This run uses the IHP SG13G2 PDK with a modified .lib file. The gates' delay, capacitance and power values were changed, so the results differ from those of the original IHP SG13G2. The other PDK files (.lef, .gds, wire RC) are unchanged.

<file path="src/rtl/risc16_pkg.sv">
// risc16_pkg: shared definitions for the 16-bit RISC control path.
//   - opcode field values (IR[15:12])
//   - ALU operation select encodings
//   - sequencer state encoding and instruction-class enum
//   - classify(): maps a raw opcode onto its instruction class
package risc16_pkg;

  localparam logic [3:0] OP_LD        = 4'h0;
  localparam logic [3:0] OP_ST        = 4'h1;
  localparam logic [3:0] OP_ALU_FIRST = 4'h2;
  localparam logic [3:0] OP_ALU_LAST  = 4'h9;
  localparam logic [3:0] OP_BEQ       = 4'hB;
  localparam logic [3:0] OP_BNE       = 4'hC;
  localparam logic [3:0] OP_JMP       = 4'hD;

  localparam logic [1:0] ALU_OP_ADD   = 2'b00;
  localparam logic [1:0] ALU_OP_SUB   = 2'b01;
  localparam logic [1:0] ALU_OP_FUNCT = 2'b10;

  typedef enum logic [2:0] {
    S_FETCH  = 3'd0,
    S_DECODE = 3'd1,
    S_EXEC   = 3'd2,
    S_MEM    = 3'd3,
    S_WB     = 3'd4
  } state_t;

  typedef enum logic [2:0] {
    C_LD      = 3'd0,
    C_ST      = 3'd1,
    C_RTYPE   = 3'd2,
    C_BEQ     = 3'd3,
    C_BNE     = 3'd4,
    C_JMP     = 3'd5,
    C_ILLEGAL = 3'd6
  } op_class_t;

  // 1010 and 1110/1111 fall through to C_ILLEGAL.
  function automatic op_class_t classify(input logic [3:0] op);
    op_class_t c;
    if (op == OP_LD)                                    c = C_LD;
    else if (op == OP_ST)                               c = C_ST;
    else if (op >= OP_ALU_FIRST && op <= OP_ALU_LAST)   c = C_RTYPE;
    else if (op == OP_BEQ)                              c = C_BEQ;
    else if (op == OP_BNE)                              c = C_BNE;
    else if (op == OP_JMP)                              c = C_JMP;
    else                                                c = C_ILLEGAL;
    return c;
  endfunction

endpackage

</file>
<file path="src/rtl/mem_wait_timer.sv">
// mem_wait_timer: counts consecutive cycles a memory request is pending
// without mem_ready and flags the cycle on which the bound is reached.
//   clk      in  clock
//   reset    in  synchronous, active-high
//   req      in  a read or write request is outstanding this cycle
//   ready    in  memory completes the request this cycle
//   timeout  out this is the MEM_TIMEOUT-th consecutive stalled cycle
module mem_wait_timer #(
  parameter int MEM_TIMEOUT = 16
) (
  input  logic clk,
  input  logic reset,
  input  logic req,
  input  logic ready,
  output logic timeout
);

  localparam int CNT_W = $clog2(MEM_TIMEOUT + 1);

  logic [CNT_W-1:0] wait_cnt_reg;

  // The counter holds the number of stalled cycles already seen, so the
  // current cycle is the last one allowed when it equals MEM_TIMEOUT-1.
  assign timeout = req & ~ready & (wait_cnt_reg == CNT_W'(MEM_TIMEOUT - 1));

  always_ff @(posedge clk) begin
    if (reset || !req || ready || timeout) begin
      wait_cnt_reg <= '0;
    end else begin
      wait_cnt_reg <= wait_cnt_reg + CNT_W'(1);
    end
  end

endmodule

</file>
<file path="src/rtl/multicycle_ctrl_fsm.sv">
// multicycle_ctrl_fsm: multi-cycle control sequencer for the 16-bit RISC
// datapath. Steps each instruction through FETCH/DECODE/EXEC/MEM/WB over a
// single shared memory port.
//   clk, reset        clock; synchronous active-high reset
//   op_code[3:0]      IR[15:12], looked at only in DECODE
//   mem_ready         memory completes the current access this cycle
//   alu_zero          ALU zero flag, used in EXEC for branches
//   ir_write/pc_write IR latch and PC update strobes
//   jump/beq/bne      PC source selects
//   mem_read/write    memory request (fetch or LD / ST)
//   alu_src, reg_dst, mem_to_reg, reg_write, alu_op[1:0]  datapath controls
//   bus_err           sticky: a memory access stalled for MEM_TIMEOUT cycles
//   illegal_op        one-cycle pulse in DECODE on an undefined opcode
//   retired           completed-instruction count, wraps
module multicycle_ctrl_fsm #(
  parameter int MEM_TIMEOUT = 16,
  parameter int RETIRE_W    = 16
) (
  input  logic                clk,
  input  logic                reset,
  input  logic [3:0]          op_code,
  input  logic                mem_ready,
  input  logic                alu_zero,
  output logic                ir_write,
  output logic                pc_write,
  output logic                jump,
  output logic                beq,
  output logic                bne,
  output logic                mem_read,
  output logic                mem_write,
  output logic                alu_src,
  output logic                reg_dst,
  output logic                mem_to_reg,
  output logic                reg_write,
  output logic [1:0]          alu_op,
  output logic                bus_err,
  output logic                illegal_op,
  output logic [RETIRE_W-1:0] retired
);

  import risc16_pkg::*;

  state_t              state_reg;
  op_class_t           cls_reg;
  op_class_t           dec_class;
  logic                mem_read_reg, mem_write_reg, alu_src_reg, reg_dst_reg;
  logic                mem_to_reg_reg, reg_write_reg;
  logic                jump_reg, beq_reg, bne_reg, bus_err_reg;
  logic [1:0]          alu_op_reg;
  logic [RETIRE_W-1:0] retired_reg;
  logic                mem_req, mem_done, timeout, retire;

  assign dec_class = classify(op_code);

  // Requests are only ever raised in FETCH/MEM, so mem_ready elsewhere is
  // ignored. The cycle right after reset has no request yet (all outputs
  // come out of reset low), so nothing completes in it.
  assign mem_req  = mem_read_reg | mem_write_reg;
  assign mem_done = mem_req & mem_ready;

  mem_wait_timer #(
    .MEM_TIMEOUT(MEM_TIMEOUT)
  ) u_mem_wait_timer (
    .clk    (clk),
    .reset  (reset),
    .req    (mem_req),
    .ready  (mem_ready),
    .timeout(timeout)
  );

  always_comb begin
    retire = 1'b0;
    case (state_reg)
      S_EXEC:  retire = (cls_reg == C_BEQ) || (cls_reg == C_BNE) || (cls_reg == C_JMP);
      S_MEM:   retire = (cls_reg == C_ST) && mem_done;
      S_WB:    retire = 1'b1;
      default: retire = 1'b0;
    endcase
  end

  // Moore controls are registered: each transition loads the control set of
  // the state being entered, so they are valid for the whole state.
  always_ff @(posedge clk) begin
    if (reset) begin
      state_reg      <= S_FETCH;
      cls_reg        <= C_ILLEGAL;
      mem_read_reg   <= 1'b0;
      mem_write_reg  <= 1'b0;
      alu_src_reg    <= 1'b0;
      reg_dst_reg    <= 1'b0;
      mem_to_reg_reg <= 1'b0;
      reg_write_reg  <= 1'b0;
      jump_reg       <= 1'b0;
      beq_reg        <= 1'b0;
      bne_reg        <= 1'b0;
      alu_op_reg     <= ALU_OP_ADD;
      bus_err_reg    <= 1'b0;
      retired_reg    <= '0;
    end else begin
      mem_read_reg   <= 1'b0;
      mem_write_reg  <= 1'b0;
      alu_src_reg    <= 1'b0;
      reg_dst_reg    <= 1'b0;
      mem_to_reg_reg <= 1'b0;
      reg_write_reg  <= 1'b0;
      jump_reg       <= 1'b0;
      beq_reg        <= 1'b0;
      bne_reg        <= 1'b0;
      alu_op_reg     <= ALU_OP_ADD;

      if (timeout) bus_err_reg <= 1'b1;
      if (retire)  retired_reg <= retired_reg + RETIRE_W'(1);

      case (state_reg)
        S_FETCH: begin
          if (mem_done) begin
            state_reg <= S_DECODE;
          end else begin
            // Stall, or timeout: a timed-out fetch is simply retried.
            state_reg    <= S_FETCH;
            mem_read_reg <= 1'b1;
          end
        end

        S_DECODE: begin
          cls_reg <= dec_class;
          case (dec_class)
            C_RTYPE: begin
              state_reg  <= S_EXEC;
              alu_op_reg <= ALU_OP_FUNCT;
            end
            C_LD, C_ST: begin
              state_reg   <= S_EXEC;
              alu_src_reg <= 1'b1;
            end
            C_BEQ: begin
              state_reg  <= S_EXEC;
              alu_op_reg <= ALU_OP_SUB;
              beq_reg    <= 1'b1;
            end
            C_BNE: begin
              state_reg  <= S_EXEC;
              alu_op_reg <= ALU_OP_SUB;
              bne_reg    <= 1'b1;
            end
            C_JMP: begin
              state_reg <= S_EXEC;
              jump_reg  <= 1'b1;
            end
            default: begin
              state_reg    <= S_FETCH;
              mem_read_reg <= 1'b1;
            end
          endcase
        end

        S_EXEC: begin
          case (cls_reg)
            C_RTYPE: begin
              state_reg     <= S_WB;
              reg_write_reg <= 1'b1;
              reg_dst_reg   <= 1'b1;
            end
            C_LD: begin
              state_reg    <= S_MEM;
              mem_read_reg <= 1'b1;
            end
            C_ST: begin
              state_reg     <= S_MEM;
              mem_write_reg <= 1'b1;
            end
            default: begin
              state_reg    <= S_FETCH;
              mem_read_reg <= 1'b1;
            end
          endcase
        end

        S_MEM: begin
          if (timeout) begin
            state_reg    <= S_FETCH;
            mem_read_reg <= 1'b1;
          end else if (mem_done) begin
            if (cls_reg == C_LD) begin
              state_reg      <= S_WB;
              reg_write_reg  <= 1'b1;
              mem_to_reg_reg <= 1'b1;
            end else begin
              state_reg    <= S_FETCH;
              mem_read_reg <= 1'b1;
            end
          end else begin
            state_reg     <= S_MEM;
            mem_read_reg  <= (cls_reg == C_LD);
            mem_write_reg <= (cls_reg == C_ST);
          end
        end

        default: begin
          state_reg    <= S_FETCH;
          mem_read_reg <= 1'b1;
        end
      endcase
    end
  end

  // Handshake- and flag-dependent strobes have to act in the same cycle as
  // mem_ready / alu_zero / op_code, so they are qualified combinationally.
  assign ir_write   = (state_reg == S_FETCH) & mem_done;
  assign pc_write   = ir_write | jump_reg | (beq_reg & alu_zero) | (bne_reg & ~alu_zero);
  assign illegal_op = (state_reg == S_DECODE) & (dec_class == C_ILLEGAL);

  assign jump       = jump_reg;
  assign beq        = beq_reg;
  assign bne        = bne_reg;
  assign mem_read   = mem_read_reg;
  assign mem_write  = mem_write_reg;
  assign alu_src    = alu_src_reg;
  assign reg_dst    = reg_dst_reg;
  assign mem_to_reg = mem_to_reg_reg;
  assign reg_write  = reg_write_reg;
  assign alu_op     = alu_op_reg;
  assign bus_err    = bus_err_reg;
  assign retired    = retired_reg;

endmodule

</file>
<file path="config.mk">
export PLATFORM = ihp-sg13g2
export DESIGN_NAME = multicycle_ctrl_fsm
export DESIGN_NICKNAME = d
export VERILOG_FILES = /design/src/rtl/risc16_pkg.sv /design/src/rtl/mem_wait_timer.sv /design/src/rtl/multicycle_ctrl_fsm.sv
export SDC_FILE = /design/constraint.sdc
export NUM_CORES = 1
export LEC_CHECK = 0
export CAP_MARGIN = 10
export CORE_UTILIZATION = 35
export CTS_BUF_LIST = sg13g2_buf_8
export CTS_CLUSTER_SIZE = 4
export DETAILED_ROUTE_END_ITERATION = 6
export DONT_BUFFER_PORTS = 1
export HOLD_SLACK_MARGIN = 0.12
export LIB_FILES = /design/modified/sg13g2_stdcell_typ_1p20V_25C.lib
export PLACE_DENSITY = 0.48
export RECOVER_POWER = 50
export SYNTH_ARGS = -nofsm -noshare
export SYNTH_HDL_FRONTEND = slang
export SYNTH_SLANG_ARGS = --single-unit
</file>
<file path="constraint.sdc">
create_clock -name clk -period 1.1 [get_ports clk]
set_input_delay 0.11 -clock clk [delete_from_list [all_inputs] [get_ports clk]]
set_output_delay 0.11 -clock clk [all_outputs]
set_load 0.02 [all_outputs]
</file>
<file path="ihp-sg13g2_excerpts/config.mk">
# Excerpt of ihp-sg13g2/config.mk
# A value set with ?= is a default, which the design's own settings replace.
export DONT_USE_CELLS += \
sg13g2_lgcp_1 \
sg13g2_sighold \
sg13g2_slgcp_1 \
sg13g2_dfrbp_2
export CORE_MARGIN ?= 17.5
export PLACE_DENSITY ?= 0.65
export MIN_ROUTING_LAYER    ?= Metal2
export MAX_ROUTING_LAYER    ?= Metal5
</file>
<file path="ihp-sg13g2_excerpts/tech.lef">
# Excerpt of ihp-sg13g2/lef/sg13g2_tech.lef
LAYER Metal1
  TYPE ROUTING ;
  DIRECTION HORIZONTAL ;
  PITCH 0.42 ;
  WIDTH 0.16 ;
END Metal1
LAYER Metal2
  TYPE ROUTING ;
  DIRECTION VERTICAL ;
  PITCH 0.48 ;
  WIDTH 0.20 ;
END Metal2
LAYER Metal3
  TYPE ROUTING ;
  DIRECTION HORIZONTAL ;
  PITCH 0.42 ;
  WIDTH 0.20 ;
END Metal3
LAYER Metal4
  TYPE ROUTING ;
  DIRECTION VERTICAL ;
  PITCH 0.48 ;
  WIDTH 0.20 ;
END Metal4
LAYER Metal5
  TYPE ROUTING ;
  DIRECTION HORIZONTAL ;
  PITCH 0.42 ;
  WIDTH 0.20 ;
END Metal5
# Excerpt of ihp-sg13g2/lef/sg13g2_stdcell.lef
SITE CoreSite
  CLASS CORE ;
  SIZE 0.48 BY 3.78 ;
END CoreSite
</file>
<file path="ihp-sg13g2_excerpts/setRC.tcl">
# Excerpt of ihp-sg13g2/setRC.tcl
# Resistance in kohm and capacitance in pF, per um of wire. Final timing uses extracted values instead.
set_layer_rc -layer Metal2 -resistance 2.53519E-03 -capacitance 1.69121E-04
set_layer_rc -layer Metal3 -resistance 1.54329E-03 -capacitance 1.82832E-04
set_layer_rc -layer Metal4 -resistance 6.31424E-04 -capacitance 1.66454E-04
set_layer_rc -layer Metal5 -resistance 6.84051E-04 -capacitance 8.57431E-05
set_wire_rc -signal -resistance 2.07259E-03 -capacitance 1.73072E-04
set_wire_rc -clock -resistance 2.48603E-03 -capacitance 1.44812E-04
</file>
<file path="ihp-sg13g2_excerpts/modified/cells.lib">
/* Modified .lib (not the original IHP SG13G2 values) */
/* An excerpt, not the whole library; the values are the modified ones that the flow read. It holds,
   for a selection of cell families, the type with the most instances after synthesis (run 1). It
   also covers part of the worst setup path after layout (run 1). Some of that path's arcs have
   their delay table, with only the index points near the path's slews and loads. Where several
   tables fit an arc's edges, the slowest sets its delay; tables that set no delay on this path are
   left out. The other tables are samples, cut to their first index points. Other cells, attributes
   and tables are omitted. */
/* /design/modified/sg13g2_stdcell_typ_1p20V_25C.lib (modified) */
library (sg13g2_stdcell_typ_1p20V_25C) {
  delay_model : table_lookup;
  capacitive_load_unit (1,pf);
  leakage_power_unit : "1pW";
  time_unit : "1ns";
  voltage_unit : "1V";
  nom_voltage : 1.2;
  power_lut_template (POWER_7x7ds1) {
    variable_1 : input_transition_time;
    variable_2 : total_output_net_capacitance;
  }
  lu_table_template (TIMING_DELAY_7x7ds1) {
    variable_1 : input_net_transition;
    variable_2 : total_output_net_capacitance;
  }
  power_lut_template (passive_POWER_7x1ds1) {
    variable_1 : input_transition_time;
  }
  cell (sg13g2_a21o_1) {
    area : 12.7008;
    pin (X) {
      direction : "output";
      function : "((A1*A2)+B1)";
      timing () {
        related_pin : "A2";
        timing_sense : positive_unate;
        timing_type : combinational;
        when : "!B1";
        cell_fall (TIMING_DELAY_7x7ds1) {
          index_1 ("0.0186, 0.0966, 0.174");
          index_2 ("0.001, 0.0234");
          values ( \
            "0.124686, 0.204641", \
            "0.163437, 0.244208", \
            "0.190406, 0.272883" \
          );
        }
      }
    }
    pin (A1) {
      direction : "input";
      capacitance : 0.00266323;
    }
    pin (A2) {
      direction : "input";
      capacitance : 0.00275119;
    }
    pin (B1) {
      direction : "input";
      capacitance : 0.002579;
    }
  }
  cell (sg13g2_a21oi_1) {
    area : 9.072;
    cell_leakage_power : 77.8444;
    pin (Y) {
      direction : "output";
      function : "!((A1*A2)+B1)";
    }
    pin (A1) {
      direction : "input";
      capacitance : 0.00295364;
    }
    pin (A2) {
      direction : "input";
      capacitance : 0.0029885;
    }
    pin (B1) {
      direction : "input";
      capacitance : 0.00282072;
    }
  }
  cell (sg13g2_a21oi_2) {
    area : 14.5152;
    pin (Y) {
      direction : "output";
      function : "!((A1*A2)+B1)";
      timing () {
        related_pin : "A2";
        timing_sense : negative_unate;
        timing_type : combinational;
        cell_rise (TIMING_DELAY_7x7ds1) {
          index_1 ("0.0186, 0.0966");
          index_2 ("0.001, 0.0468");
          values ( \
            "0.0632343, 0.230297", \
            "0.0974003, 0.271381" \
          );
        }
      }
    }
    pin (A1) {
      direction : "input";
      capacitance : 0.00569678;
    }
    pin (A2) {
      direction : "input";
      capacitance : 0.00595867;
    }
    pin (B1) {
      direction : "input";
      capacitance : 0.00552731;
    }
  }
  cell (sg13g2_and2_1) {
    area : 9.072;
    cell_leakage_power : 64.6767;
    pin (X) {
      direction : "output";
      function : "(A*B)";
      timing () {
        related_pin : "A";
        timing_sense : positive_unate;
        timing_type : combinational;
        cell_rise (TIMING_DELAY_7x7ds1) {
          index_1 ("0.0186, 0.0966");
          index_2 ("0.001, 0.0234, 0.039");
          values ( \
            "0.0669605, 0.136433, 0.180573", \
            "0.0994721, 0.169927, 0.213991" \
          );
        }
      }
    }
    pin (A) {
      direction : "input";
      capacitance : 0.00251713;
    }
    pin (B) {
      direction : "input";
      capacitance : 0.00251076;
    }
  }
  cell (sg13g2_buf_1) {
    area : 7.2576;
    cell_leakage_power : 72.8092;
    pin (X) {
      direction : "output";
      function : "A";
    }
    pin (A) {
      direction : "input";
      capacitance : 0.00167491;
    }
  }
  cell (sg13g2_buf_2) {
    area : 9.072;
    pin (X) {
      direction : "output";
      function : "A";
      timing () {
        related_pin : "A";
        timing_sense : positive_unate;
        timing_type : combinational;
        cell_fall (TIMING_DELAY_7x7ds1) {
          index_1 ("0.0186, 0.0966");
          index_2 ("0.001, 0.0468");
          values ( \
            "0.0421229, 0.0845719", \
            "0.0671568, 0.110503" \
          );
        }
      }
    }
    pin (A) {
      direction : "input";
      capacitance : 0.00193825;
    }
  }
  cell (sg13g2_dfrbpq_1) {
    area : 48.9888;
    cell_leakage_power : 270.573;
    pin (Q) {
      direction : "output";
      function : "IQ";
    }
    pin (CLK) {
      direction : "input";
      capacitance : 0.00285277;
      internal_power () {
        rise_power (passive_POWER_7x1ds1) {
          index_1 ("0.0186, 0.0966");
          values ( \
            "0.00729089, 0.00703593" \
          );
        }
      }
    }
    pin (D) {
      direction : "input";
      capacitance : 0.00146221;
    }
    pin (RESET_B) {
      direction : "input";
      capacitance : 0.00523926;
    }
    ff (IQ,IQN) {
      clear : "RESET_B'";
      clocked_on : "CLK";
      next_state : "D";
    }
  }
  cell (sg13g2_dfrbpq_2) {
    area : 50.8032;
    pin (Q) {
      direction : "output";
      function : "IQ";
      timing () {
        related_pin : "CLK";
        timing_sense : non_unate;
        timing_type : rising_edge;
        cell_fall (TIMING_DELAY_7x7ds1) {
          index_1 ("0.0186, 0.0966");
          index_2 ("0.001, 0.0468");
          values ( \
            "0.185144, 0.254378", \
            "0.226854, 0.296008" \
          );
        }
      }
    }
    pin (CLK) {
      direction : "input";
      capacitance : 0.00286243;
    }
    pin (D) {
      direction : "input";
      capacitance : 0.00146598;
    }
    pin (RESET_B) {
      direction : "input";
      capacitance : 0.00528464;
    }
    ff (IQ,IQN) {
      clear : "RESET_B'";
      clocked_on : "CLK";
      next_state : "D";
    }
  }
  cell (sg13g2_inv_1) {
    area : 5.4432;
    cell_leakage_power : 60.4831;
    pin (Y) {
      direction : "output";
      function : "!(A)";
      timing () {
        related_pin : "A";
        timing_sense : negative_unate;
        timing_type : combinational;
        cell_rise (TIMING_DELAY_7x7ds1) {
          index_1 ("0.0186, 0.0966, 0.174");
          index_2 ("0.001, 0.0234");
          values ( \
            "0.0203591, 0.0840479", \
            "0.0394351, 0.126105", \
            "0.0489647, 0.15942" \
          );
        }
      }
    }
    pin (A) {
      direction : "input";
      capacitance : 0.00215059;
    }
  }
  cell (sg13g2_mux2_1) {
    area : 18.144;
    cell_leakage_power : 120.706;
    pin (X) {
      direction : "output";
      function : "(!S*A0)+(S*A1)";
      timing () {
        related_pin : "A0";
        timing_sense : positive_unate;
        timing_type : combinational;
        cell_rise (TIMING_DELAY_7x7ds1) {
          index_1 ("0.0186, 0.0966, 0.174");
          index_2 ("0.001, 0.0234");
          values ( \
            "0.0707639, 0.134018", \
            "0.102573, 0.166126", \
            "0.12422, 0.188572" \
          );
        }
      }
    }
    pin (A0) {
      direction : "input";
      capacitance : 0.00241908;
    }
    pin (A1) {
      direction : "input";
      capacitance : 0.00250961;
    }
    pin (S) {
      direction : "input";
      capacitance : 0.00439377;
    }
  }
  cell (sg13g2_nand2_1) {
    area : 7.2576;
    cell_leakage_power : 42.2477;
    pin (Y) {
      direction : "output";
      function : "!(A*B)";
    }
    pin (A) {
      direction : "input";
      capacitance : 0.00271277;
    }
    pin (B) {
      direction : "input";
      capacitance : 0.00279943;
    }
  }
  cell (sg13g2_nand3_1) {
    area : 9.072;
    pin (Y) {
      direction : "output";
      function : "!(A*B*C)";
      timing () {
        related_pin : "C";
        timing_sense : negative_unate;
        timing_type : combinational;
        cell_fall (TIMING_DELAY_7x7ds1) {
          index_1 ("0.0966, 0.174");
          index_2 ("0.001, 0.0234");
          values ( \
            "0.058025, 0.156634", \
            "0.0699223, 0.175128" \
          );
        }
      }
    }
    pin (A) {
      direction : "input";
      capacitance : 0.00270698;
    }
    pin (B) {
      direction : "input";
      capacitance : 0.00282892;
    }
    pin (C) {
      direction : "input";
      capacitance : 0.00280042;
    }
  }
  cell (sg13g2_nor2_1) {
    area : 7.2576;
    cell_leakage_power : 82.0943;
    pin (Y) {
      direction : "output";
      function : "!(A+B)";
      internal_power () {
        related_pin : "B";
        rise_power (POWER_7x7ds1) {
          index_1 ("0.0186, 0.0966, 0.174");
          index_2 ("0.001, 0.0234");
          values ( \
            "0.00169615, 0.0020134", \
            "0.00163281, 0.00182107", \
            "0.00174982, 0.00180427" \
          );
        }
      }
    }
    pin (A) {
      direction : "input";
      capacitance : 0.0022501;
    }
    pin (B) {
      direction : "input";
      capacitance : 0.0021601;
    }
  }
  cell (sg13g2_nor4_2) {
    area : 21.7728;
    pin (Y) {
      direction : "output";
      function : "!(A+B+C+D)";
      timing () {
        related_pin : "C";
        timing_sense : negative_unate;
        timing_type : combinational;
        cell_rise (TIMING_DELAY_7x7ds1) {
          index_1 ("0.0186, 0.0966");
          index_2 ("0.001, 0.0468");
          values ( \
            "0.0731917, 0.293205", \
            "0.092132, 0.314103" \
          );
        }
      }
    }
    pin (A) {
      direction : "input";
      capacitance : 0.00426157;
    }
    pin (B) {
      direction : "input";
      capacitance : 0.0042307;
    }
    pin (C) {
      direction : "input";
      capacitance : 0.00419732;
    }
    pin (D) {
      direction : "input";
      capacitance : 0.00409514;
    }
  }
  cell (sg13g2_o21ai_1) {
    area : 9.072;
    cell_leakage_power : 69.652;
    pin (Y) {
      direction : "output";
      function : "!((A1+A2)*B1)";
      timing () {
        related_pin : "A1";
        timing_sense : negative_unate;
        timing_type : combinational;
        cell_rise (TIMING_DELAY_7x7ds1) {
          index_1 ("0.0186, 0.0966, 0.174");
          index_2 ("0.001, 0.0234, 0.039");
          values ( \
            "0.0541416, 0.181138, 0.268097", \
            "0.0772321, 0.207386, 0.294574", \
            "0.092246, 0.22985, 0.317357" \
          );
        }
      }
    }
    pin (A1) {
      direction : "input";
      capacitance : 0.00296696;
    }
    pin (A2) {
      direction : "input";
      capacitance : 0.00293973;
    }
    pin (B1) {
      direction : "input";
      capacitance : 0.00282447;
    }
  }
  cell (sg13g2_or2_1) {
    area : 9.072;
    pin (X) {
      direction : "output";
      function : "(A+B)";
      timing () {
        related_pin : "A";
        timing_sense : positive_unate;
        timing_type : combinational;
        cell_fall (TIMING_DELAY_7x7ds1) {
          index_1 ("0.0186, 0.0966, 0.174");
          index_2 ("0.001, 0.0234");
          values ( \
            "0.0658371, 0.111737", \
            "0.0866825, 0.133166", \
            "0.101242, 0.148921" \
          );
        }
      }
    }
    pin (A) {
      direction : "input";
      capacitance : 0.00219719;
    }
    pin (B) {
      direction : "input";
      capacitance : 0.00204444;
    }
  }
  cell (sg13g2_or3_1) {
    area : 12.7008;
    cell_leakage_power : 74.373;
    pin (X) {
      direction : "output";
      function : "(A+B+C)";
    }
    pin (A) {
      direction : "input";
      capacitance : 0.00230886;
    }
    pin (B) {
      direction : "input";
      capacitance : 0.00224959;
    }
    pin (C) {
      direction : "input";
      capacitance : 0.00213874;
    }
  }
  cell (sg13g2_tiehi) {
    area : 7.2576;
    cell_leakage_power : 36.001;
    pin (L_HI) {
      direction : "output";
      function : "1";
    }
  }
  cell (sg13g2_xnor2_1) {
    area : 14.5152;
    cell_leakage_power : 111.017;
    pin (Y) {
      direction : "output";
      function : "!(A^B)";
      timing () {
        related_pin : "A";
        timing_sense : non_unate;
        timing_type : combinational;
        cell_rise (TIMING_DELAY_7x7ds1) {
          index_1 ("0.0186, 0.0966");
          index_2 ("0.001, 0.0234");
          values ( \
            "0.0467806, 0.160317", \
            "0.0704665, 0.187981" \
          );
        }
      }
      internal_power () {
        related_pin : "B";
        rise_power (POWER_7x7ds1) {
          index_1 ("0.0186, 0.0966, 0.174");
          index_2 ("0.001, 0.0234, 0.039");
          values ( \
            "0.0058069, 0.00578277, 0.00565102", \
            "0.00556075, 0.00567584, 0.00564787", \
            "0.00556483, 0.00568601, 0.00564587" \
          );
        }
      }
    }
    pin (A) {
      direction : "input";
      capacitance : 0.00573423;
    }
    pin (B) {
      direction : "input";
      capacitance : 0.00519008;
    }
  }
}
</file>
# results with the modified .lib
* Word-level counts from Yosys, hierarchy flattened
Index checks and enable logic that the tools add are counted.
** Storage, ports and cells
- Input bits :: 8
- Flip-flop bits (word level) :: 39
- Logic and storage cells :: 110
- Output and inout bits :: 31
** Operators by class
- Eq/ne operators :: 20
- Bitwise operators :: 16
- Add/subtract/negate cells :: 2
- Reduce and logical (&&, ||, !) cells :: 20
- $lt $le $gt $ge :: 2
- Multiplexer cells :: 35
** Operator list (number)
- 2-to-1 mux 3 bit :: 7
- == test 3 x 2 -> 1 bit (second input constant) :: 6
- == test 3 bit (second input constant) :: 6
- 2-to-1 mux 1 bit :: 18
- adder 16 x 1 -> 16 bit (second input constant) :: 1
- OR reduction 2 bit :: 7
- == test 4 bit (second input constant) :: 3
- one-hot mux 3 bit (4 select lines) :: 1
- == test 3 x 1 -> 1 bit (second input constant) :: 3
- logical NOT 3 bit :: 3
- bitwise AND 1 bit :: 7
- 2-to-1 mux 2 bit :: 3
- one-hot mux 3 bit (2 select lines) :: 1
- OR reduction 6 bit :: 1
- adder 5 x 1 -> 5 bit (second input constant) :: 1
- == test 5 x 4 -> 1 bit (second input constant) :: 1
- logical OR 1 bit :: 5
- NOT 1 bit :: 5
- == test 4 x 1 -> 1 bit (second input constant) :: 1
- greater-or-equal comparator 4 x 2 -> 1 bit (second input constant) :: 1
- <= comparator 4 bit (second input constant) :: 1
- logical NOT 4 bit :: 1
- OR 1 bit :: 4
- one-hot mux 1 bit (2 select lines) :: 2
- 5 further kinds :: 6

* Depth between registers and ports, before layout
Gate-level depths: netlist (run 1).
- Depth after elaboration :: 11
- Gate-level depth with buffers :: 8
- Gate-level depth less buffers :: 6

* By module
A second synthesis (run 1) with hierarchy kept.
** Second synthesis, totals
- Cells, all modules :: 224
- Area total of the unflattened synthesis :: 3692.2 um^2
** By module, submodules not included
- multicycle_ctrl_fsm :: area an instance 3267.6 um^2, times used 1, seq. area each 1665.6 um^2, cells an instance 203
- mem_wait_timer :: area an instance 424.6 um^2, times used 1, seq. area each 244.9 um^2, cells an instance 21

* Worst setup path after synthesis (run 1)
OpenSTA, ideal clock, no wires.
- Kind :: reg2reg
- Start point :: reg retired_reg[4] (netlist: retired[4])
- End point :: reg retired_reg[15] (netlist: retired[15])
- Path slack :: -4 ps
- Data arrival time :: 962 ps
- Library setup time :: 142 ps
- Stages on the path, launching flop included :: 8
- Period minus slack after synthesis :: 1104 ps
- Buffers on the path :: 1
- Data required time :: 958 ps
- Path through :: dfrbpq_1 -> and4_1 -> nand4_1 -> nor3_1 -> o21ai_1 -> buf_1 -> or3_1 -> a21oi_1
** Between the ends
- Longest elaborated chain between the ends :: 1
** Ends and longest elaborated chain
- start: declaration :: RTL line multicycle_ctrl_fsm.sv:50 : logic [RETIRE_W-1:0] retired_reg;
- start signal: assignment :: RTL line multicycle_ctrl_fsm.sv:112 : if (retire) retired_reg <= retired_reg + RETIRE_W'(1);
- adder 16 x 1 -> 16 bit :: RTL line multicycle_ctrl_fsm.sv:112
Every way passes these cells.
A chain may end at the register's enable or synchronous reset.

* Worst setup path in the final report (run 1)
- Start point :: reg cls_reg[1]
- End point :: reg retired_reg[9] (netlist: retired[9])
** Between the ends
- Longest elaborated chain between the ends :: 4
- Elaborated cells on any way between the ends :: 8
- Classes of those cells :: eq/ne (4); mux (1); reduce/logical (3)
** Ends and longest elaborated chain
- start: declaration :: RTL line multicycle_ctrl_fsm.sv:44 : op_class_t cls_reg;
- start signal: assignment :: RTL line multicycle_ctrl_fsm.sv:126 : cls_reg <= dec_class;
- == test 3 x 2 -> 1 bit / == test 3 bit (equally long branches) :: RTL line multicycle_ctrl_fsm.sv:74 : S_EXEC: retire = (cls_reg == C_BEQ) || (cls_reg == C_BNE) || (cls_reg == C_JMP);
- logical OR 1 bit (2 in a row) :: RTL line multicycle_ctrl_fsm.sv:74
- one-hot mux 1 bit (3 select lines) * :: RTL line multicycle_ctrl_fsm.sv:73 : case (state_reg)
Mark *: on every way between the ends. The rest lies on a longest branch, timed or not.

* Use of the excerpt's cells after synthesis (run 1)
** Instances and area
- dfrbpq_1 :: number 39, total area 1910.6 um^2
- nor2_1 :: number 24, total area 174.2 um^2
- a21oi_1 :: number 16, total area 145.2 um^2
- o21ai_1 :: number 15, total area 136.1 um^2
- buf_1 :: number 13, total area 94.3 um^2
- nand2_1 :: number 13, total area 94.3 um^2
- inv_1 :: number 12, total area 65.3 um^2
- xnor2_1 :: number 11, total area 159.7 um^2
- nand3_1 :: number 9, total area 81.6 um^2
- and2_1 :: number 8, total area 72.6 um^2
- or3_1 :: number 6, total area 76.2 um^2
- or2_1 :: number 6, total area 54.4 um^2
- mux2_1 :: number 3, total area 54.4 um^2
- a21oi_2 :: number 2, total area 29.0 um^2
- a21o_1 :: number 2, total area 25.4 um^2
- nor4_2 :: number 1, total area 21.8 um^2
- tiehi :: number 1, total area 7.3 um^2
- types not in the excerpt (11) :: number 45, total area 493.5 um^2
- total :: number 226, total area 3695.9 um^2

* Cell delays on the worst setup path of the routed design (run 1)
With extracted wires. A load is pins plus wire; the timer also models wire resistance, so a delay can differ from the table's value at that load.
** Launch
- Kind :: reg2reg
- Launch clock arrival :: 0.1059 ns
** Arc by arc
- dfrbpq_2 :: arc CLK -> Q, edge in and out rise -> fall, wire delay to the input 0.0000 ns, input transition 0.0184 ns, fanout 4, load 0.0122 pF, arc delay 0.2019 ns
- or2_1 :: arc A -> X, edge in and out fall -> fall, wire delay to the input 0.0001 ns, input transition 0.0355 ns, fanout 3, load 0.0135 pF, arc delay 0.0960 ns
- nor4_2 :: arc C -> Y, edge in and out fall -> rise, wire delay to the input 0.0002 ns, input transition 0.0412 ns, fanout 2, load 0.0112 pF, arc delay 0.1278 ns
- nand3_1 :: arc C -> Y, edge in and out rise -> fall, wire delay to the input 0.0002 ns, input transition 0.1225 ns, fanout 1, load 0.0029 pF, arc delay 0.0705 ns
- buf_2 :: arc A -> X, edge in and out fall -> fall, wire delay to the input 0.0000 ns, input transition 0.0413 ns, fanout 3, load 0.0162 pF, arc delay 0.0635 ns
- a21o_1 :: arc A2 -> X, edge in and out fall -> fall, wire delay to the input 0.0003 ns, input transition 0.0257 ns, fanout 3, load 0.0112 pF, arc delay 0.1646 ns
- or3_1 :: arc C -> X, edge in and out fall -> fall, wire delay to the input 0.0001 ns, input transition 0.0627 ns, fanout 1, load 0.0066 pF, arc delay 0.1048 ns
- a21oi_2 :: arc A2 -> Y, edge in and out fall -> rise, wire delay to the input 0.0001 ns, input transition 0.0310 ns, fanout 1, load 0.0027 pF, arc delay 0.0750 ns
** At the end point
- Data arrival time :: 1.0111 ns
- Data required time :: 1.0681 ns
- Path slack :: 0.0570 ns

# results with the modified .lib
==> results of run 1 <==
[stage by stage]
stage               setup WS [ps]  setup TNS [ps]  utilization [%]  instances  power, mW
finish                      57.00               0            45.14        313      2.203
global placement            13.81               0            40.43        278      1.377
global route               -14.19          -49.44            45.14        313      2.328
floorplan                   2.032               0                -        264      1.369
CTS                         10.80               0            44.31        303      2.241
detailed placement         -3.252          -5.839            40.43        278      1.377
[Yosys cell counts, types with 6 or more instances]
library cell and instances:
or3_1 6, nand3_1 9, a21oi_1 16, inv_1 12
and2_1 8, buf_1 13, nand2_1 13, nor3_1 11
dfrbpq_1 39, or2_1 6, xnor2_1 11, o21ai_1 15
nor2_1 24
[worst reg2reg max path, stage delays in order (launching register included)]
cell and delay (ps):
dfrbpq_2 200, or2_1 100, nor4_2 130, nand3_1 70, buf_2 60, a21o_1 160
or3_1 100, a21oi_2 80
[how the worst max path moves through the flow]
stage | start | end | slack, ps | cells after the start
floorplan | retired[3] | retired[15] | 2 | 7
global placement | retired[6] | retired[15] | 10 | 6
detailed placement | retired[6] | retired[14] | -3 | 6
CTS | cls_reg[2] | retired[11] | 10 | 6
global route | cls_reg[2] | retired[9] | -10 | 7
finish | cls_reg[1] | retired[9] | 60 | 7
[cell families after synthesis]
kind of cell,synth area share [%]
AOI/OAI and AO/OA,9.376
xor gates and xnor gates,6.284
buffers and inverters,5.106
DFF,51.69
muxes,1.473
other,0.1964
and+or+nand+nor,25.87
[layout make-up]
class / instances / share of cell area [%]
clock inverters: 7 / 0.8400
flip-flops and latches: 39 / 42.24
tie cells: 39 / 6.240
multi-input cells: 159 / 35.04
inverters: 12 / 1.440
clock buffers: 9 / 4.680
repair buffers: 48 / 9.520
[report_power, final]
| group | switching (mW) | internal [mW] |
|---|---|---|
| Clock | 0.380 | 0.430 |
| Sequential | 0.00500 | 1.28 |
| Combinational | 0.0716 | 0.0395 |
| Total | 0.457 | 1.75 |
[routing by layer]
| layer | part of all wire, % | GRT usage (%) | up-vias | wire length [µm] |
|---|---|---|---|---|
| Metal5 | 0 | 0 | - | 0 |
| Metal4 | 1.5 | 0 | 0 | 100 |
| Metal3 | 45 | 8.916 | 8 | 3118 |
| Metal2 | 53 | 12.99 | 735 | 3655 |
| Metal1 | - | - | 922 | - |
[what timing repair did]
item                                    in CTS  in global routing
hold buffers                                 8                  0
pin swaps                                    0                  8
setup buffers                                1                  7
endpoints found under the hold margin       23                  0
resized for setup                            0                  6
endpoints found under the setup margin       3                 10
==> impl_metrics.json, run 1 <==
{
  "outcome": "completed",
  "fill_cells": 634,
  "layout_commonest_cell": "tiehi",
  "vias": 1665,
  "slew_violations": 0,
  "max_slew_margin_pct": 91.28,
  "peakVddDrop_uv": 5198,
  "clock_skew_ps": 3.270,
  "rrSetupSlack_ps": 60,
  "root_buffer": "buf_8",
  "multi_input_area_um2": 1589,
  "tap_cells": 0,
  "ios": 39,
  "ys_warn_count": 1,
  "synth.distinct_cells": 28,
  "worstPathRequired_ps": 1070,
  "clk_pin_slew_ps": 20,
  "viasPerCell": 5.319,
  "hold_start": "op_code[1]",
  "min_path_type": "in2reg",
  "worstMarginPinSlew_ps": 218.7,
  "die_x_um": 137.8,
  "min_period_over_period_pct": 94.82,
  "synth_flop_cell": "dfrbpq_1",
  "cap_violations": 0,
  "register_area_um2": 1916,
  "power_leakage_nw": 221.6,
  "worstPathArrival_ps": 1010,
  "gp_congestion": 0.4766,
  "grt_max_degree": 20,
  "antenna_found_initial": 0,
  "yosys-top-cells-area": "dfrbpq_1 52%, nor2_1 4.7%, xnor2_1 4.3%",
  "critical_path_buf_inv_count": 1,
  "n_antenna_cell": 0,
  "avgSynthCellArea_um2": 16.35,
  "layout_common_cells": "39 x tiehi, 36 x dfrbpq_1, 34 x buf_1",
  "fp-row-count": 26,
  "portBuffers": 0,
  "wirelength_mm": 6.874,
  "path_class": "reg2reg",
  "path_cells": "or2_1, nor4_2, nand3_1, buf_2, a21o_1, or3_1, a21oi_2",
  "rr_worst_depth": 7,
  "setup-violations-final": 0,
  "start_kind": "flop",
  "grt_pass1_vias": 1781,
  "start_util_pct": 36.78,
  "placeableCoreArea_um2": 10050,
  "hold_depth": 2,
  "dp_hpwl_mm": 4.902,
  "layout-drive-gt1-share_pct": 7.029,
  "synthCells": 226,
  "cp_max_fo": 4,
  "synth-seq-cells": 39,
  "regToRegStartpoint": "cls_reg[1]",
  "dieArea_um2": 18980,
  "drt_iter0_drc": 78,
  "areaGrowthSynthToFinish_pct": 22.73,
  "die_h_um": 137.8,
  "dr.pass1.iters": 4,
  "fin_area_um2": 4536,
  "ys_seq_area_share_pct": 51.69,
  "clockBufferDepth": 2,
  "clk_latency_ps": 110,
  "fin_crit_ps": 1043,
  "crit_family": "simple AND/OR/NAND/NOR gates",
  "placed_cell_area_um2": 4062,
  "timing.hold.ws_ps": 128.6,
  "synth_area_um2": 3696,
  "drv_fanout": 0,
  "cp-end-kind": "flop",
  "numCtsBuffers": 9,
  "cpPeakStageDelay_ps": 200,
  "grt-ovfl-total": 0,
  "cts_tree": "done",
  "synth_area_leader_cell": "dfrbpq_1",
  "track_usage_pct": 5.357,
  "crit_slowest_cell": "dfrbpq_2",
  "fin_nets": 316,
  "max_freq_ghz": 0.9588,
  "postRouteAntennaNets": 0,
  "drc": 0,
  "grt_pass1_wl_mm": 11.28,
  "routedWlPerCell_um": 21.96,
  "clkSinkCount": 39,
  "synth_top_area_share_pct": 51.69,
  "largest_reg_flops": 16,
  "htreeDepth": 3,
  "p_per_area_nw_per_um2": 485.8,
  "holdPathEnd": "jump",
  "rr_endpoint": "retired[9]",
  "final-hold-violation-count": 0
}
Note: power is estimated with default switching activity, not from simulation.
==> run 2: changes to the inputs <==
Settings changed: ABC_AREA set to 1.
# results with the modified .lib
==> run 2 against run 1 <==
  * Final area fell by 9.4%
  * Global-route usage down 0.35 points
  * Via count down 13%
  * Non-clock buffer count fell by 22
  * Fmax up 8.6%
  * Critical endpoint is now retired[15]
  * Largest power group unchanged
  * Synthesized cell count is 1.3% lower
  * Combinational power decreased by 19%
  * Wire length down 14%
  * Register-to-register slack improved by 80 ps
  * Core utilization down 0.75 points
==> impl_metrics.json, run 2 <==
{
  "fin_crit_ps": 960.4,
  "layout_common_cells": "39 x tiehi, 38 x dfrbpq_1, 36 x nor2_1, 36 x inv_1, 29 x nand2_1",
  "path_class": "reg2reg",
  "timing.hold.ws_ps": 126.3,
  "grt_pass1_wl_mm": 9.604,
  "drv_fanout": 0,
  "combPwrFrac_pct": 4.2,
  "synth_most_common_cell": "dfrbpq_1",
  "dp_hpwl_mm": 4.593,
  "rr_worst_depth": 8,
  "placeableCoreArea_um2": 9253,
  "largest_reg_flops": 16,
  "wl_metal3_mm": 2.649,
  "htreeDepth": 3,
  "switching_power_mw": 0.4126,
  "final-hold-violation-count": 0,
  "max_slew_margin_pct": 92.37,
  "ys_warn_count": 1,
  "synth_flop_cell": "dfrbpq_1",
  "synth_top_area_share_pct": 56.22,
  "hold_depth": 2,
  "dr.pass1.iters": 2,
  "n_antenna_cell": 0,
  "routedWlPerCell_um": 19.96,
  "cap_violations": 0,
  "root_buffer": "buf_8",
  "synth_area_leader_cell": "dfrbpq_1",
  "grt_pass1_vias": 1541,
  "numCtsBuffers": 9,
  "clock_skew_ps": 1.160,
  "wirelength_mm": 5.889,
  "min_path_type": "in2reg",
  "grt_max_degree": 12,
  "pwr-share-seq_pct": 60.2,
  "portBuffers": 0,
  "grt-ovfl-total": 0,
  "crit_family": "simple AND/OR/NAND/NOR gates",
  "outcome": "completed",
  "hold_start": "op_code[1]",
  "setup-violations-final": 0,
  "metal2_length_mm": 3.230,
  "clkSinkCount": 39,
  "p_int_mw": 1.722,
  "layout_commonest_cell": "tiehi",
  "vias": 1453,
  "min_period_over_period_pct": 87.31,
  "regToRegStartpoint": "state_reg[2]",
  "worstMarginPinSlew_ps": 191.4,
  "peakVddDrop_uv": 11750,
  "synth-seq-cells": 39,
  "layout-drive-gt1-share_pct": 7.119,
  "p_per_area_nw_per_um2": 519.7,
  "track_usage_pct": 5.010,
  "worstPathRequired_ps": 1080,
  "gp_congestion": 0.4703,
  "swShare_pct": 19.33,
  "clockBufferDepth": 2,
  "cp_max_fo": 6,
  "pwr-share-clk_pct": 35.6,
  "rr_endpoint": "retired[15]",
  "cts_tree": "done",
  "slew_violations": 0,
  "fin_nets": 304,
  "holdPathEnd": "alu_src",
  "synth.distinct_cells": 23,
  "synthCells": 223,
  "route.metal4.wl_um": 8,
  "synthTopCellsByCount": "39 x dfrbpq_1, 36 x nor2_1, 35 x inv_1",
  "clk_pin_slew_ps": 20,
  "clk_latency_ps": 100,
  "rrSetupSlack_ps": 140,
  "drc": 0,
  "die_x_um": 133.5,
  "path_cells": "nor3_2, nand3_1, nand3_1, nand3_1, nor2_2, nand3_1, nand2_1, nor2b_2",
  "postRouteAntennaNets": 0,
  "setup_tns_ps": 0,
  "crit_slowest_cell": "dfrbpq_1",
  "power_leakage_nw": 207.5,
  "fp-row-count": 25,
  "synth_area_um2": 3398,
  "avgSynthCellArea_um2": 15.24,
  "worstPathArrival_ps": 940,
  "critical_path_buf_inv_count": 0,
  "drt_iter0_drc": 65,
  "start_kind": "flop",
  "areaGrowthSynthToFinish_pct": 20.88,
  "ys_seq_area_share_pct": 56.22,
  "antenna_found_initial": 0,
  "tap_cells": 0,
  "cpPeakStageDelay_ps": 250,
  "dieArea_um2": 17830,
  "rsz0062_at_grt": "no",
  "cp-end-kind": "flop",
  "start_util_pct": 36.73,
  "ios": 39,
  "max_freq_ghz": 1.041,
  "viasPerCell": 4.925,
  "crit_top_cell": "nand3_1",
  "yosys-top-cells-area": "dfrbpq_1 56%, nor2_1 7.7%, nand2_1 6.2%",
  "die_h_um": 133.5
}
==> run 2: cell count changes after synthesis, moves of 9 or more <==
cell | before | now
a21oi_1 | 16 | 7
nor2_1 | 24 | 36
xnor2_1 | 11 | 0
buf_1 | 13 | 2
nand2_1 | 13 | 29
inv_1 | 12 | 35
==> run 2: kinds of logic (layout without fill, tap and decap cells) <==
family,Yosys count,after routing,synth area share (%)
simple gates,126,126,31.71
flops,39,39,56.22
buf+inv,38,72,6.353
compound gates,18,18,5.072
other cells,1,39,0.2136
xor+xnor,1,1,0.4271
==> run 2: per-stage QoR <==
| step | utilization (%) | setup WS [ps] | area (µm²) | power, mW | instances |
|---|---|---|---|---|---|
| 6_report | 44.39 | 139.6 | 4108 | 2.135 | 295 |
| 5_1_grt | 44.39 | 7.045 | 4108 | 2.237 | 295 |
| 4_1_cts | 44.20 | 111.6 | 4090 | 2.168 | 292 |
| 3_5_place_dp | 40.96 | 117.7 | 3790 | 1.370 | 277 |
| 3_3_place_gp | 40.96 | 124.4 | 3790 | 1.369 | 277 |
| 2_1_floorplan | - | 165.9 | 3674 | 1.353 | 261 |
==> run 2: worst reg2reg max path, delay by kind of cell (launching register included) <==
kind | cells | stage delay, ps
simple gates | 8 | 590
flops | 1 | 250
==> run 2: metal layers <==
layer	up-vias	GRT usage [%]	part of all wire (%)
Metal1	846	-	-
Metal2	603	12.47	55
Metal3	4	8.079	45
Metal4	0	0	0.14
Metal5	-	0	0
==> run 2: power groups by stage <==
| stage | clock, mW | combinational, mW | sequential [mW] |
|---|---|---|---|
| after global placement | 0 | 0.0770 | 1.29 |
| final | 0.760 | 0.0896 | 1.29 |
| after CTS | 0.793 | 0.0900 | 1.29 |
| after global routing | 0.845 | 0.105 | 1.29 |
| after detailed placement | 0 | 0.0774 | 1.29 |
| after floorplan | 0 | 0.0609 | 1.29 |
==> run 2: area by class of cell <==
class | instances | area, µm²
clock buffers | 9 | 212.3
multi-input cells | 145 | 1257
tie cells | 39 | 283.0
fillers | 593 | 5146
inverters | 36 | 201.4
repair buffers | 26 | 235.9
clock inverters | 1 | 5.443
flip-flops and latches | 39 | 1912
==> run 2: how the worst max path moves through the flow <==
stage	from	end	cells past startpoint
detailed placement	state_reg[2]	retired[6]	7
CTS	state_reg[2]	retired[6]	7
global placement	state_reg[2]	retired[6]	7
floorplan	retired[2]	retired[15]	8
global route	state_reg[2]	retired[10]	7
finish	state_reg[2]	retired[15]	8
==> run 2: what timing repair did <==
action	4_1_cts	5_1_grt
endpoints found under the setup margin	0	4
setup buffers	0	2
hold buffers	5	0
resized for setup	0	1
hold endpoints to repair	13	0
